$ cat src/rtl/des_key_schedule.sv
// DES key-schedule generator: takes one post-PC1 key and streams the pre-PC2
// round keys, one per handshake, in encryption or decryption order.
module des_key_schedule #(
    parameter int                HALF_W      = 28,
    parameter int                ROUNDS      = 16,
    parameter logic [ROUNDS-1:0] SHIFT_SCHED = 16'h7EFC,
    parameter int                IDX_W       = $clog2(ROUNDS)
) (
    input  logic                  i_clk,
    input  logic                  i_rst_n,
    input  logic                  i_flush,
    input  logic                  i_key_load,
    input  logic [2*HALF_W-1:0]   i_key,
    input  logic                  i_mode,
    output logic                  o_load_ready,
    output logic                  o_rk_valid,
    input  logic                  i_rk_ready,
    output logic [2*HALF_W-1:0]   o_rk,
    output logic [IDX_W-1:0]      o_rk_idx,
    output logic                  o_rk_last,
    output logic                  o_busy
);

    typedef enum logic {
        IDLE = 1'b0,
        RUN  = 1'b1
    } state_t;

    state_t              state, state_next;
    logic [2*HALF_W-1:0] rk, rk_next;
    logic [IDX_W-1:0]    idx, idx_next;
    logic                last, last_next;
    logic                mode, mode_next;
    logic                enc_two, dec_two;

    // Each half rotates on its own; the flag selects a 2-bit instead of a 1-bit step.
    function automatic logic [HALF_W-1:0] rotl_half(input logic [HALF_W-1:0] v,
                                                    input logic two);
        return two ? {v[HALF_W-3:0], v[HALF_W-1:HALF_W-2]}
                   : {v[HALF_W-2:0], v[HALF_W-1]};
    endfunction

    function automatic logic [HALF_W-1:0] rotr_half(input logic [HALF_W-1:0] v,
                                                    input logic two);
        return two ? {v[1:0], v[HALF_W-1:2]}
                   : {v[0], v[HALF_W-1:1]};
    endfunction

    function automatic logic [2*HALF_W-1:0] rot_key(input logic [2*HALF_W-1:0] k,
                                                    input logic two,
                                                    input logic right);
        logic [HALF_W-1:0] c_half;
        logic [HALF_W-1:0] d_half;
        c_half = k[2*HALF_W-1:HALF_W];
        d_half = k[HALF_W-1:0];
        if (right)
            return {rotr_half(c_half, two), rotr_half(d_half, two)};
        else
            return {rotl_half(c_half, two), rotl_half(d_half, two)};
    endfunction

    // Schedule bit for the next round: forward walks s_(idx+2), reverse walks s_(ROUNDS-idx).
    always_comb begin
        enc_two = 1'b0;
        dec_two = 1'b0;
        for (int r = 0; r < ROUNDS; r++) begin
            if (r == int'(idx) + 1)
                enc_two = SHIFT_SCHED[r];
            if (r == ROUNDS - 1 - int'(idx))
                dec_two = SHIFT_SCHED[r];
        end
    end

    always_comb begin
        state_next = state;
        rk_next    = rk;
        idx_next   = idx;
        last_next  = last;
        mode_next  = mode;
        if (i_flush) begin
            state_next = IDLE;
            last_next  = 1'b0;
        end else begin
            case (state)
                IDLE: begin
                    if (i_key_load) begin
                        mode_next  = i_mode;
                        rk_next    = i_mode ? i_key : rot_key(i_key, SHIFT_SCHED[0], 1'b0);
                        idx_next   = '0;
                        last_next  = 1'b0;
                        state_next = RUN;
                    end
                end
                RUN: begin
                    if (i_rk_ready) begin
                        if (last) begin
                            state_next = IDLE;
                            last_next  = 1'b0;
                        end else begin
                            idx_next  = idx + IDX_W'(1);
                            last_next = (int'(idx) + 2 == ROUNDS);
                            rk_next   = mode ? rot_key(rk, dec_two, 1'b1)
                                             : rot_key(rk, enc_two, 1'b0);
                        end
                    end
                end
                default: state_next = IDLE;
            endcase
        end
    end

    always_ff @(posedge i_clk or negedge i_rst_n) begin
        if (!i_rst_n) begin
            state <= IDLE;
            rk    <= '0;
            idx   <= '0;
            last  <= 1'b0;
            mode  <= 1'b0;
        end else begin
            state <= state_next;
            rk    <= rk_next;
            idx   <= idx_next;
            last  <= last_next;
            mode  <= mode_next;
        end
    end

    assign o_load_ready = (state == IDLE);
    assign o_rk_valid   = (state == RUN);
    assign o_busy       = (state == RUN);
    assign o_rk         = rk;
    assign o_rk_idx     = idx;
    assign o_rk_last    = last;

endmodule
$ cat config.mk
export PLATFORM = asap7
export DESIGN_NAME = des_key_schedule
export DESIGN_NICKNAME = d
export VERILOG_FILES = /design/src/rtl/des_key_schedule.sv
export SDC_FILE = /design/constraint.sdc
export NUM_CORES = 1
export LEC_CHECK = 0
export BUFFER_PORTS_ARGS = -buffer_cell BUFx4_ASAP7_75t_R
export CORE_MARGIN = 2
export CORE_UTILIZATION = 55
export CORNER = TC
export DETAILED_ROUTE_END_ITERATION = 8
export PLACE_DENSITY = 0.8
export REMOVE_ABC_BUFFERS = 1
export SLEW_MARGIN = 25
export SYNTH_ARGS = -nofsm -noshare
export SYNTH_HDL_FRONTEND = slang
export SYNTH_SLANG_ARGS = --single-unit
export TNS_END_PERCENT = 1
$ cat constraint.sdc
# times in ps, capacitances in fF
create_clock -name i_clk -period 630 [get_ports i_clk]
set_clock_uncertainty 10 [all_clocks]
set_input_delay 157.5 -clock i_clk [delete_from_list [all_inputs] [get_ports i_clk]]
set_output_delay 157.5 -clock i_clk [all_outputs]
set_load 0.5 [all_outputs]
After elaboration in Yosys (flattened, before gate mapping)
Index checks and enable logic that the tools add are counted.
Widths: inputs -> output; s select.

word-level totals
  logic and storage cells = 100
  input port bits = 62
  register bits = 63
  output and inout bits = 64

cells by class
  muxes and demuxes = 52
  eq/ne operators = 34
  add/subtract/negate cells = 4
  bitwise operators = 2
  reduce and logical (&&, ||, !) cells = 3

operators by type and width
  kind                 number
  $mux 56              5
  $eq 5x32->1 const A  7
  $eq 4x32->1 const A  4
  $mux 28              4
  $pmux 56 s2          1
  $eq 3x32->1 const A  2
  $eq 5x5->1 const A   8
  $mux 1               36
  $eq 4x5->1 const A   5
  $mux 4               3
  $eq 3x5->1 const A   2
  $pmux 4 s2           1
  $ne 2x2->1 const B   3
  $ne 3x3->1 const B   2
  $add 4x1->5 const B  1
  $add 4x2->5 const B  1
  $eq 5x5->1 const B   1
  $sub 4x4->5 const A  1
  $add 4x1->4 const B  1
  $pmux 1 s2           2
  $reduce_and 4->1     1
  $reduce_and 3->1     1
  $not 1->1            2
  $reduce_and 2->1     1

Depth between registers and ports, before layout
Gate-level depths: netlist (run 1).

  depth in word-level cells = 21
  gate-level depth with buffers = 8
  gate-level depth less buffers = 5

Worst setup path before layout (run 1)
OpenSTA, ideal clock, no wires.

  kind = input port to flip-flop
  start point = input i_rk_ready
  end point = register rk[1], in the netlist o_rk[1]
  setup slack = 258.6 ps
  cell stages on the path = 7
  arrival = 342.5 ps
  data required time = 601.2 ps
  setup time = 18.8 ps
  buffers on the path = 3
  path through = INVx1 -> OR4x1 -> BUFx2 -> NAND2x1 -> BUFx2 -> BUFx2 -> OA22x2

between the ends
  longest elaborated chain between the ends = 2

ends and longest elaborated chain
  element                            line  RTL
  start: declaration                 17    input logic i_rk_ready,
  $ne 2x2->1 (no source line)        -
  $reduce_and 4->1 (no source line)  -
  end signal: assignment             121   rk <= rk_next;
  end: declaration                   30    logic [2*HALF_W-1:0] rk, rk_next;

Every way passes these cells.
A chain may end at the register's enable or synchronous reset.

Final worst setup path (run 1)
  start point = register idx[0], in the netlist o_rk_idx[0]
  end point = register rk[33], in the netlist o_rk[33]

between the ends
  longest elaborated chain between the ends = 21
  elaborated cells between the ends (all ways) = 64
  classes of those cells = add/sub (2); eq/ne (28); mux (34)

ends and longest elaborated chain
  element                                     line    RTL
  start: declaration                          31      logic [IDX_W-1:0] idx, idx_next;
  start signal: assignment                    122     idx <= idx_next;
  $add 4x1->5 or $sub 4x4->5 (tied branches)  67, 69
  $eq 3x32->1 or $eq 3x5->1 (tied branches)   67, 69
  $mux 1 (on tied branches) (14 in series)    67, 69
  $mux 28 (on tied branches)                  39, 45
  $mux 56 (*)                                 102     rk_next = mode ? rot_key(rk, dec_two, 1'b1)
  $mux 56 (*)                                 96      if (last) begin
  $mux 56 (*)                                 95      if (i_rk_ready) begin
  $pmux 56 s2 (*)                             84      case (state)

Every way passes the cells marked *; elsewhere a longest branch is shown, timed or not. The select of a mux whose other input is x is not followed.

==> results.tsv, run 1 <==
metric	value	unit
Initial DRT Pass Iterations	4	
MaxCap Viol Count	0	
DIE HEIGHT	16.53	µm
Logic pwr share	0.552	
max_slew headroom	0.1572	
pre-CTS WS	169.2	ps
IO Port Bufs	125	
io pins	126	
fmax	2.250	GHz
DR iter-0 viols	290	
Post-route DRC	0	
Slowest Stage Delay on Critical Path	82	ps
std cell rows	45	
VDD IR max	0.002201	V
adder-cell share of the synthesized area	0	
uppermost layer routed	M5	
share of layout cells above drive strength 1	0.4086	
XOR/XNOR Fraction of Synth Area	0.003717	
Worst Setup Slack, final	185.6	ps
Reg clk slew, reported paths	21	ps
reg2reg start	o_rk_idx[0]	
antenna-violating nets left	0	
HP Start	o_rk[53]	
Crit. End Element	flip-flop	
final period utilization	0.7054	
fill count	872	
Power Density	6459	nW/µm²
most frequent CP cell	OA211x2	
Final Setup Violations	0	
post-CTS sizing	0	
sequential share of power	0.280	
via count	7783	
CTS Sinks	63	
CP Data Required Time	679	ps
Slew @ Worst Pin	269.7	ps
post-CTS setup repair buffer count	0	
critical-path maximum fanout	86	
DIE AREA	273.1	µm²
Post-Syn Instances	721	
M3 wire length	1.093	mm
RSZ-0062 raised after global routing	false	
Hold Path Depth	1	
HP Class	reg2reg	
kind of critical path	reg2reg	
placed wire-length estimate	1.528	mm
CTS tree	built	
fin. max-slew vios	0	
GR Overflow Total	0	
Min Hold Slack	50.30	ps
M2 Wirelength	744	µm
Ant. Diodes	0	
wire per inst	2.381	µm
CP Cell Sequence	AND4x1 -> NOR2x2 -> BUFx3 -> OA211x2 -> AO211x2 -> OA211x2	
CTS max path bufs	2	
post-synthesis cell area	86.28	µm²
Initial Util	0.5718	
r2r worst-path depth	6	
Startpoint Class	flip-flop	
later-pin clock latency in the skew report	64	ps
routability cong.	0.5613	
routed wl M4	348	µm
Seq cells post-synth	63	
Reg2Reg Setup Slack	186	ps
most common cell after layout, fill and taps aside	BUFx4	
P_sw	248.5	µW
die width	16.53	µm
main combinational cell family by area after synthesis	compound AO/OA/AOI/OAI gates	
worst path arrival time	493	ps
largest net degree at the start of global routing	87	
Netlist cell types	28	
Final Hold Viols	0	
Num CTS Buffers	9	
hold path endpoint	o_rk[53]	
Switching Share	0.3771	
Compound-Gate Fraction of Synth Area	0.4140	
first-pass GRT wire length	3.527	mm
Tmin final	444.4	ps
final wirelength	2.260	mm
synth warn	1	
slowest cell on the critical path	DFFASRHQNx1	
commonest non-fill, non-tap cells in the layout	BUFx4, OA211x2, NAND2x1	
Avg Inst Size Synth	0.1197	µm²
Seq/Total Area, Yosys	0.2768	
nets	916	
H-tree levels	3	
R2R Path End	o_rk[33]	
GRT Overall Usage	0.09900	
Int Power	410.5	µW
core area	150.9	µm²
DR vias/cell	8.201	
LEAKAGE	77.49	nW
status	completed	
area growth from synthesis to layout	18.27	%
Clk network pwr share	0.168	
root buf cell	BUFx4	
vias in the first global route	6820	
Post-CTS Hold Fix Bufs	0	
post-synthesis simple-gate area fraction	0.2023	
## flip-flops by register name, indices dropped and copies added, names as in the netlist
name and cells:
o_rk 56, o_busy 1, o_rk_last 1, mode 1, o_rk_idx 4
## final cells by class
| cell class | instances | area, µm² | share of cell area |
|---|---|---|---|
| Multi-Input combinational cell | 513 | 53.49 | 0.5242 |
| Sequential cell | 63 | 23.88 | 0.2340 |
| Timing Repair Buffer | 138 | 14.13 | 0.1384 |
| Inverter | 66 | 2.931 | 0.02872 |
| Tie cell | 63 | 2.756 | 0.02700 |
| Tap cell | 90 | 2.624 | 0.02572 |
| Clock buffer | 16 | 2.231 | 0.02186 |
## metrics by stage
step | utilization | total power, mW | cells | instance area, µm² | TNS, ps
floorplan | - | 0.4495 | 705 | 83.02 | -6880
global placement | 0.6614 | 0.5444 | 933 | 99.81 | 0
detailed placement | 0.6614 | 0.5489 | 933 | 99.81 | 0
CTS | 0.6762 | 0.6585 | 949 | 102.0 | 0
global route | 0.6762 | 0.6828 | 949 | 102.0 | 0
finish | 0.6762 | 0.6591 | 949 | 102.0 | 0
## synthesized netlist by cell type
library cell,count,share of area
OA211x2,90,0.12
NAND2x1,86,0.087
BUFx2,70,0.059
AO21x1,69,0.070
INVx1,66,0.033
OR3x1,66,0.067
DFFASRHQNx1,63,0.28
OA21x2,52,0.062
AO32x1,33,0.045
OAI22x1,31,0.052
AND2x2,30,0.030
OA22x2,14,0.024
OAI21x1,10,0.014
AOI211x1,7,0.014
BUFx3,5,0.0051
AND3x1,4,0.0041
AOI21x1,4,0.0054
NOR2x1,4,0.0041
BUFx6f,3,0.0051
OR2x2,3,0.0030
AO211x2,2,0.0054
OR4x1,2,0.0024
XNOR2x2,2,0.0037
AND4x1,1,0.0012
AOI22x1,1,0.0017
NOR2x2,1,0.0017
OR5x1,1,0.0014
TIEHIx1,1,0.00051
## metal layers
layer / GRT usage / vias up
M1: - / 2827
M2: 0.2266 / 4123
M3: 0.1991 / 755
M4: 0.02836 / 78
M5: 0.02611 / 0
M6: 0 / 0
M7: 0 / -
## cell families (layout without fill, tap and decap cells)
logic type	count (synthesis)	count (layout)
AND/OR/NAND/NOR	198	198
other	1	63
AO/OA/AOI/OAI	313	313
flip-flops	63	63
XOR/XNOR	2	2
buffers and inverters	144	220
## power groups by stage
stage / combinational, mW / clock, mW / sequential [mW]
after floorplan: 0.262 / 0 / 0.187
after detailed placement: 0.362 / 0 / 0.187
final: 0.364 / 0.111 / 0.184
after global placement: 0.359 / 0 / 0.186
after global routing: 0.381 / 0.115 / 0.187
after CTS: 0.363 / 0.111 / 0.184
## worst max-delay path, delay by kind of cell (launching register included)
kind	cells	cell delay, ps
compound gates	3	137
buf+inv	1	60
flops	1	82
simple gates	2	84
## worst max path at each step
stage	start	to	slack (ps)	depth (start not counted)
floorplan	o_rk_idx[1]	o_rk[24]	-131	5
global placement	i_rk_ready	o_rk[28]	175	7
detailed placement	i_rk_ready	o_rk[28]	169	7
CTS	o_busy	o_busy	195	3
global route	o_busy	o_busy	182	3
finish	o_rk_idx[0]	o_rk[33]	186	6
(Power assumes the default switching activity.)
==> run 2, diff against run 1 <==
==> constraint.sdc (replaced) <==
# times in ps, capacitances in fF
create_clock -name i_clk -period 420 [get_ports i_clk]
set_clock_uncertainty 10 [all_clocks]
set_input_delay 105 -clock i_clk [delete_from_list [all_inputs] [get_ports i_clk]]
set_output_delay 105 -clock i_clk [all_outputs]
set_load 0.5 [all_outputs]
==> run 2 against run 1 <==
Cell area rose by 0.64%. Non-clock buffer count rose by 7. Routed wire length fell by 0.66%. Global-route usage barely moved. Critical path type unchanged. Critical endpoint is now o_rk[45]. Largest cell class unchanged. Largest power group unchanged.
==> results.tsv, run 2 (synthesis results as in run 1) <==
metric	value	unit	change
LEAKAGE	78.59	nW	was 77.49 nW
routability cong.	0.5798		was 0.5613
core area	150.9	µm²	unchanged
worst path arrival time	439	ps	was 493 ps
Post-route DRC	0		unchanged
VDD IR max	0.002908	V	was 0.002201 V
RSZ-0062 raised after global routing	false		unchanged
CTS tree	built		unchanged
commonest non-fill, non-tap cells in the layout	BUFx4, OA211x2, NAND2x1		unchanged
CTS max path bufs	2		unchanged
io pins	126		unchanged
Power Density	9617	nW/µm²	was 6459 nW/µm²
IO Port Bufs	125		unchanged
Final Hold Viols	0		unchanged
share of layout cells above drive strength 1	0.4134		was 0.4086
max reg flops	56		unchanged
HP Class	in2reg		was reg2reg
CTS Sinks	63		unchanged
Num CTS Buffers	9		unchanged
Slowest Stage Delay on Critical Path	81	ps	was 82 ps
M2 Wirelength	764	µm	was 744 µm
std cell rows	45		unchanged
post-CTS setup repair buffer count	0		unchanged
via count	7920		was 7783
final wirelength	2.245	mm	was 2.260 mm
uppermost layer routed	M6		was M5
fin. max-slew vios	0		unchanged
Slew @ Worst Pin	201.3	ps	was 269.7 ps
H-tree levels	3		unchanged
DIE HEIGHT	16.53	µm	unchanged
status	completed		unchanged
max_slew headroom	0.3710		was 0.1572
Post-CTS Hold Fix Bufs	0		unchanged
Ant. Diodes	0		unchanged
most common cell after layout, fill and taps aside	BUFx4		unchanged
post-CTS sizing	0		unchanged
DR iter-0 viols	235		was 290
pre-CTS WS	60.25	ps	was 169.2 ps
largest net degree at the start of global routing	94		was 87
area growth from synthesis to layout	19.03	%	was 18.27%
MaxCap Viol Count	0		unchanged
nets	923		was 916
die width	16.53	µm	unchanged
Worst Setup Slack, final	17.20	ps	was 185.6 ps
root buf cell	BUFx4		unchanged
DR vias/cell	8.285		was 8.201
Initial Util	0.5718		unchanged
Crit path max-delay family	compound AO/OA/AOI/OAI gates		unchanged
final period utilization	0.9590		was 0.7054
antenna-violating nets left	0		unchanged
routed wl M4	338	µm	was 348 µm
Reg clk slew, reported paths	21	ps	about the same
first-pass GRT wire length	3.555	mm	was 3.527 mm
GRT Overall Usage	0.09897		was 0.09900
CP Buf/Inv Count	1		unchanged
CP Data Required Time	457	ps	was 679 ps
vias in the first global route	6905		was 6820
DIE AREA	273.1	µm²	unchanged
total power	987.7	µW	was 659.1 µW
later-pin clock latency in the skew report	64	ps	about the same
post-layout util	0.6806		was 0.6762
slowest cell on the critical path	DFFASRHQNx1		unchanged
placed wire-length estimate	1.572	mm	was 1.528 mm
Startpoint Class	flip-flop		unchanged
Crit. End Element	flip-flop		unchanged
critical-path maximum fanout	93		was 86
fmax	2.483	GHz	was 2.250 GHz
Tmin final	402.8	ps	was 444.4 ps
Final Setup Violations	0		unchanged
CP Cell Sequence	AND4x1 -> NOR2x2 -> BUFx10 -> OA211x2 -> AOI211x1 -> OA22x2		was AND4x1 -> NOR2x2 -> BUFx3 -> OA211x2 -> AO211x2 -> OA211x2
wire per inst	2.348	µm	was 2.381 µm
Initial DRT Pass Iterations	5		was 4
M3 wire length	1.040	mm	was 1.093 mm
GR Overflow Total	0		unchanged
kind of critical path	reg2reg		unchanged
## run 2: cell count changes in the layout (fill, tap and decap cells not counted)
cell | previous run | this run
BUFx10 | 4 | 5
BUFx3 | 10 | 15
BUFx8 | 4 | 2
BUFx6f | 2 | 4
BUFx2 | 0 | 1
## run 2: stage by stage
stage / TNS [ps] / instances / hold slack (ps) / instance area [µm²]
floorplan: -19183 / 705 / 48.01 / 83.02
global placement: 0 / 940 / 50.77 / 100.5
detailed placement: 0 / 940 / 51.72 / 100.5
CTS: 0 / 956 / 44.70 / 102.7
global route: 0 / 956 / 43.52 / 102.7
finish: 0 / 956 / 45.91 / 102.7
## run 2: routing by layer
metal	track usage	vias to the layer above
M7	0	-
M6	0	0
M5	0.03003	2
M4	0.02719	104
M3	0.1895	794
M2	0.2354	4179
M1	-	2841
## run 2: cell type report
class                   count  area [µm²]
clock buffers              16       2.158
multi-input cells         513       53.49
flip-flops and latches     63       23.88
inverters                  66       2.931
tie cells                  63       2.756
repair buffers            145       14.86
well taps                  90       2.624
fillers                   829       48.20
## run 2: worst reg2reg max path, stage by stage (launching register included)
cell	delay, ps
DFFASRHQNx1	81
AND4x1	53
NOR2x2	29
BUFx10	38
OA211x2	131
AOI211x1	16
OA22x2	28
## run 2: path summary, 6_finish.rpt
| path | start | cells past startpoint | end | slack, ps |
|---|---|---|---|---|
| worst max-delay path | o_rk_idx[1] | 6 | o_rk[45] | 17 |
| worst min-delay path | i_flush | 2 | o_busy | 46 |
| worst max register to register | o_rk_idx[1] | 6 | o_rk[45] | 17 |
| worst min register to register | o_rk[32] | 1 | o_rk[32] | 52 |
| max in group asynchronous | i_rst_n | 1 | o_rk[51] | 290 |
| min in group asynchronous | i_rst_n | 1 | o_rk[17] | 51 |
## run 2: power breakdown
part           switching (mW)  total, mW  internal (mW)
combinational           0.246      0.550          0.304
sequential             0.0617      0.277          0.215
clock                  0.0652      0.161         0.0961
==> run 3, diff against run 2 <==
--- a/config.mk
+++ b/config.mk
@@ -7,10 +7,9 @@
 export LEC_CHECK = 0
 export BUFFER_PORTS_ARGS = -buffer_cell BUFx4_ASAP7_75t_R
 export CORE_MARGIN = 2
-export CORE_UTILIZATION = 55
+export CORE_UTILIZATION = 39
 export CORNER = TC
 export DETAILED_ROUTE_END_ITERATION = 8
-export PLACE_DENSITY = 0.8
 export REMOVE_ABC_BUFFERS = 1
 export SLEW_MARGIN = 25
 export SYNTH_ARGS = -nofsm -noshare
==> run 3 against run 2 <==
Routed wire length grew 7.6%. Cell area down 0.14%. First-iteration DRC count grew 20%. Hold slack gained 2.5 ps. Flip-flop and latch count stayed put. Power is 3.1% lower. Global-route usage is 2.0 points lower. Via count is 1.8% lower. Non-clock buffer count decreased by 3. Cell count increased by 1.6%.
==> results.tsv, run 3 (synthesis results as in run 1) <==
metric	value	unit	change
Ant. Diodes	0		unchanged
std cell rows	54		was 45
DR iter-0 viols	281		was 235
Hold Path Depth	2		unchanged
placed cell count	955		was 940
Final Hold Viols	0		unchanged
io pins	126		unchanged
Crit. End Element	flip-flop		unchanged
Post-CTS Hold Fix Bufs	0		unchanged
Reg clk slew, reported paths	20	ps	was 21 ps
GR Overflow Total	0		unchanged
Non-Filler Instances	971		was 956
DR vias/cell	8.007		was 8.285
Switching Share	0.3911		was 0.3773
root buf cell	BUFx4		unchanged
Initial Util	0.4000		was 0.5718
H-tree levels	3		unchanged
critical-path maximum fanout	68		was 93
first-pass GRT wire length	3.793	mm	was 3.555 mm
fin. max-slew vios	0		unchanged
CTS tree	built		unchanged
post-CTS sizing	0		unchanged
Startpoint Class	flip-flop		unchanged
HP Class	in2reg		unchanged
CTS Sinks	63		unchanged
die width	18.87	µm	was 16.53 µm
CP Data Required Time	466	ps	was 457 ps
Final Setup Violations	0		unchanged
fmax	2.607	GHz	was 2.483 GHz
RSZ-0062 raised after global routing	false		unchanged
VDD IR max	0.003705	V	was 0.002908 V
vias in the first global route	6805		was 6905
status	completed		unchanged
CTS max path bufs	2		unchanged
IO Port Bufs	125		unchanged
Post-route DRC	0		unchanged
kind of critical path	reg2reg		unchanged
fill count	1225		was 829
worst path arrival time	430	ps	was 439 ps
antenna-violating nets left	0		unchanged
max_slew headroom	0.3939		was 0.3710
largest net degree at the start of global routing	69		was 94
DIE HEIGHT	18.87	µm	was 16.53 µm
Clk network pwr share	0.136		was 0.163
LEAKAGE	77.53	nW	was 78.59 nW
Final TNS setup	0	ps	unchanged
wire per inst	2.487	µm	was 2.348 µm
post-CTS setup repair buffer count	0		unchanged
MaxCap Viol Count	0		unchanged
GRT Overall Usage	0.07925		was 0.09897
P_sw	374.2	µW	was 372.7 µW
Initial DRT Pass Iterations	4		was 5
Power Density	9329	nW/µm²	was 9617 nW/µm²
routability cong.	0.5620		was 0.5798
most common cell after layout, fill and taps aside	BUFx4		unchanged
via count	7775		was 7920
core area	215.7	µm²	was 150.9 µm²
Slew @ Worst Pin	193.9	ps	was 201.3 ps
final period utilization	0.9134		was 0.9590
nets	920		was 923
Logic pwr share	0.575		was 0.556
Num CTS Buffers	9		unchanged
sequential share of power	0.290		was 0.280
Tmin final	383.6	ps	was 402.8 ps
DIE AREA	356.2	µm²	was 273.1 µm²
Int Power	582.6	µW	was 615.0 µW
share of layout cells above drive strength 1	0.4114		was 0.4134
later-pin clock latency in the skew report	63	ps	was 64 ps
area growth from synthesis to layout	18.86	%	was 19.03%
r2r worst-path depth	6		unchanged
commonest non-fill, non-tap cells in the layout	BUFx4, OA211x2, NAND2x1		unchanged
placed wire-length estimate	1.647	mm	was 1.572 mm
final wirelength	2.415	mm	was 2.245 mm
max reg flops	56		unchanged
-- run 3: cell types whose count changed in the layout (fill, tap and decap cells not counted), sizes merged --
cell,delta
BUF,-3
-- run 3: per-stage QoR --
step	power [mW]	area, µm²	setup WS, ps	hold slack (ps)	util
global placement	0.8266	100.9	61.27	50.25	0.4678
detailed placement	0.8295	100.9	56.83	50.41	0.4678
global route	0.9980	102.6	41.45	43.40	0.4754
CTS	0.9596	102.6	68.11	45.57	0.4754
floorplan	0.6743	83.02	-341.2	48.01	-
finish	0.9568	102.6	36.36	48.45	0.4754
-- run 3: worst paths after layout --
path	end	startpoint	slack (ps)
setup / recovery	o_rk[55]	o_rk_idx[3]	36
hold reg to reg	o_rk[32]	o_rk[32]	51
setup reg to reg	o_rk[55]	o_rk_idx[3]	36
hold / removal	o_busy	i_flush	48
max in group asynchronous	o_rk[10]	i_rst_n	298
min in group asynchronous	o_rk[38]	i_rst_n	60
-- run 3: power by group through the flow --
stage	clock network, mW	registers [mW]	logic [mW]
finish	0.130	0.277	0.550
global route	0.139	0.281	0.577
CTS	0.133	0.276	0.551
detailed placement	0	0.281	0.549
global placement	0	0.280	0.547
floorplan	0	0.281	0.394
-- run 3: per-layer routing --
metal	wire [µm]	GRT usage	up-vias	share of wire
M1	-	-	2835	-
M2	973	0.1978	4267	0.40
M3	1079	0.1424	604	0.45
M4	282	0.02495	69	0.12
M5	80	0.02320	0	0.033
M6	0	0	0	0
M7	0	0	-	0
-- run 3: area by class of cell --
type,instances,area [µm²],area share
Tap cell,108,3.149,0.03071
Clock buffer,16,1.633,0.01592
Timing Repair Buffer,142,14.71,0.1434
Multi-Input combinational cell,513,53.49,0.5216
Inverter,66,2.931,0.02858
Tie cell,63,2.756,0.02687
Sequential cell,63,23.88,0.2329
-- run 3: critical path, stage by stage (launching register included) --
cell and delay, ps:
DFFASRHQNx1 78, AOI211x1 48, BUFx6f 46, OR2x2 59, OA211x2 37, OR3x1 29
OA211x2 35
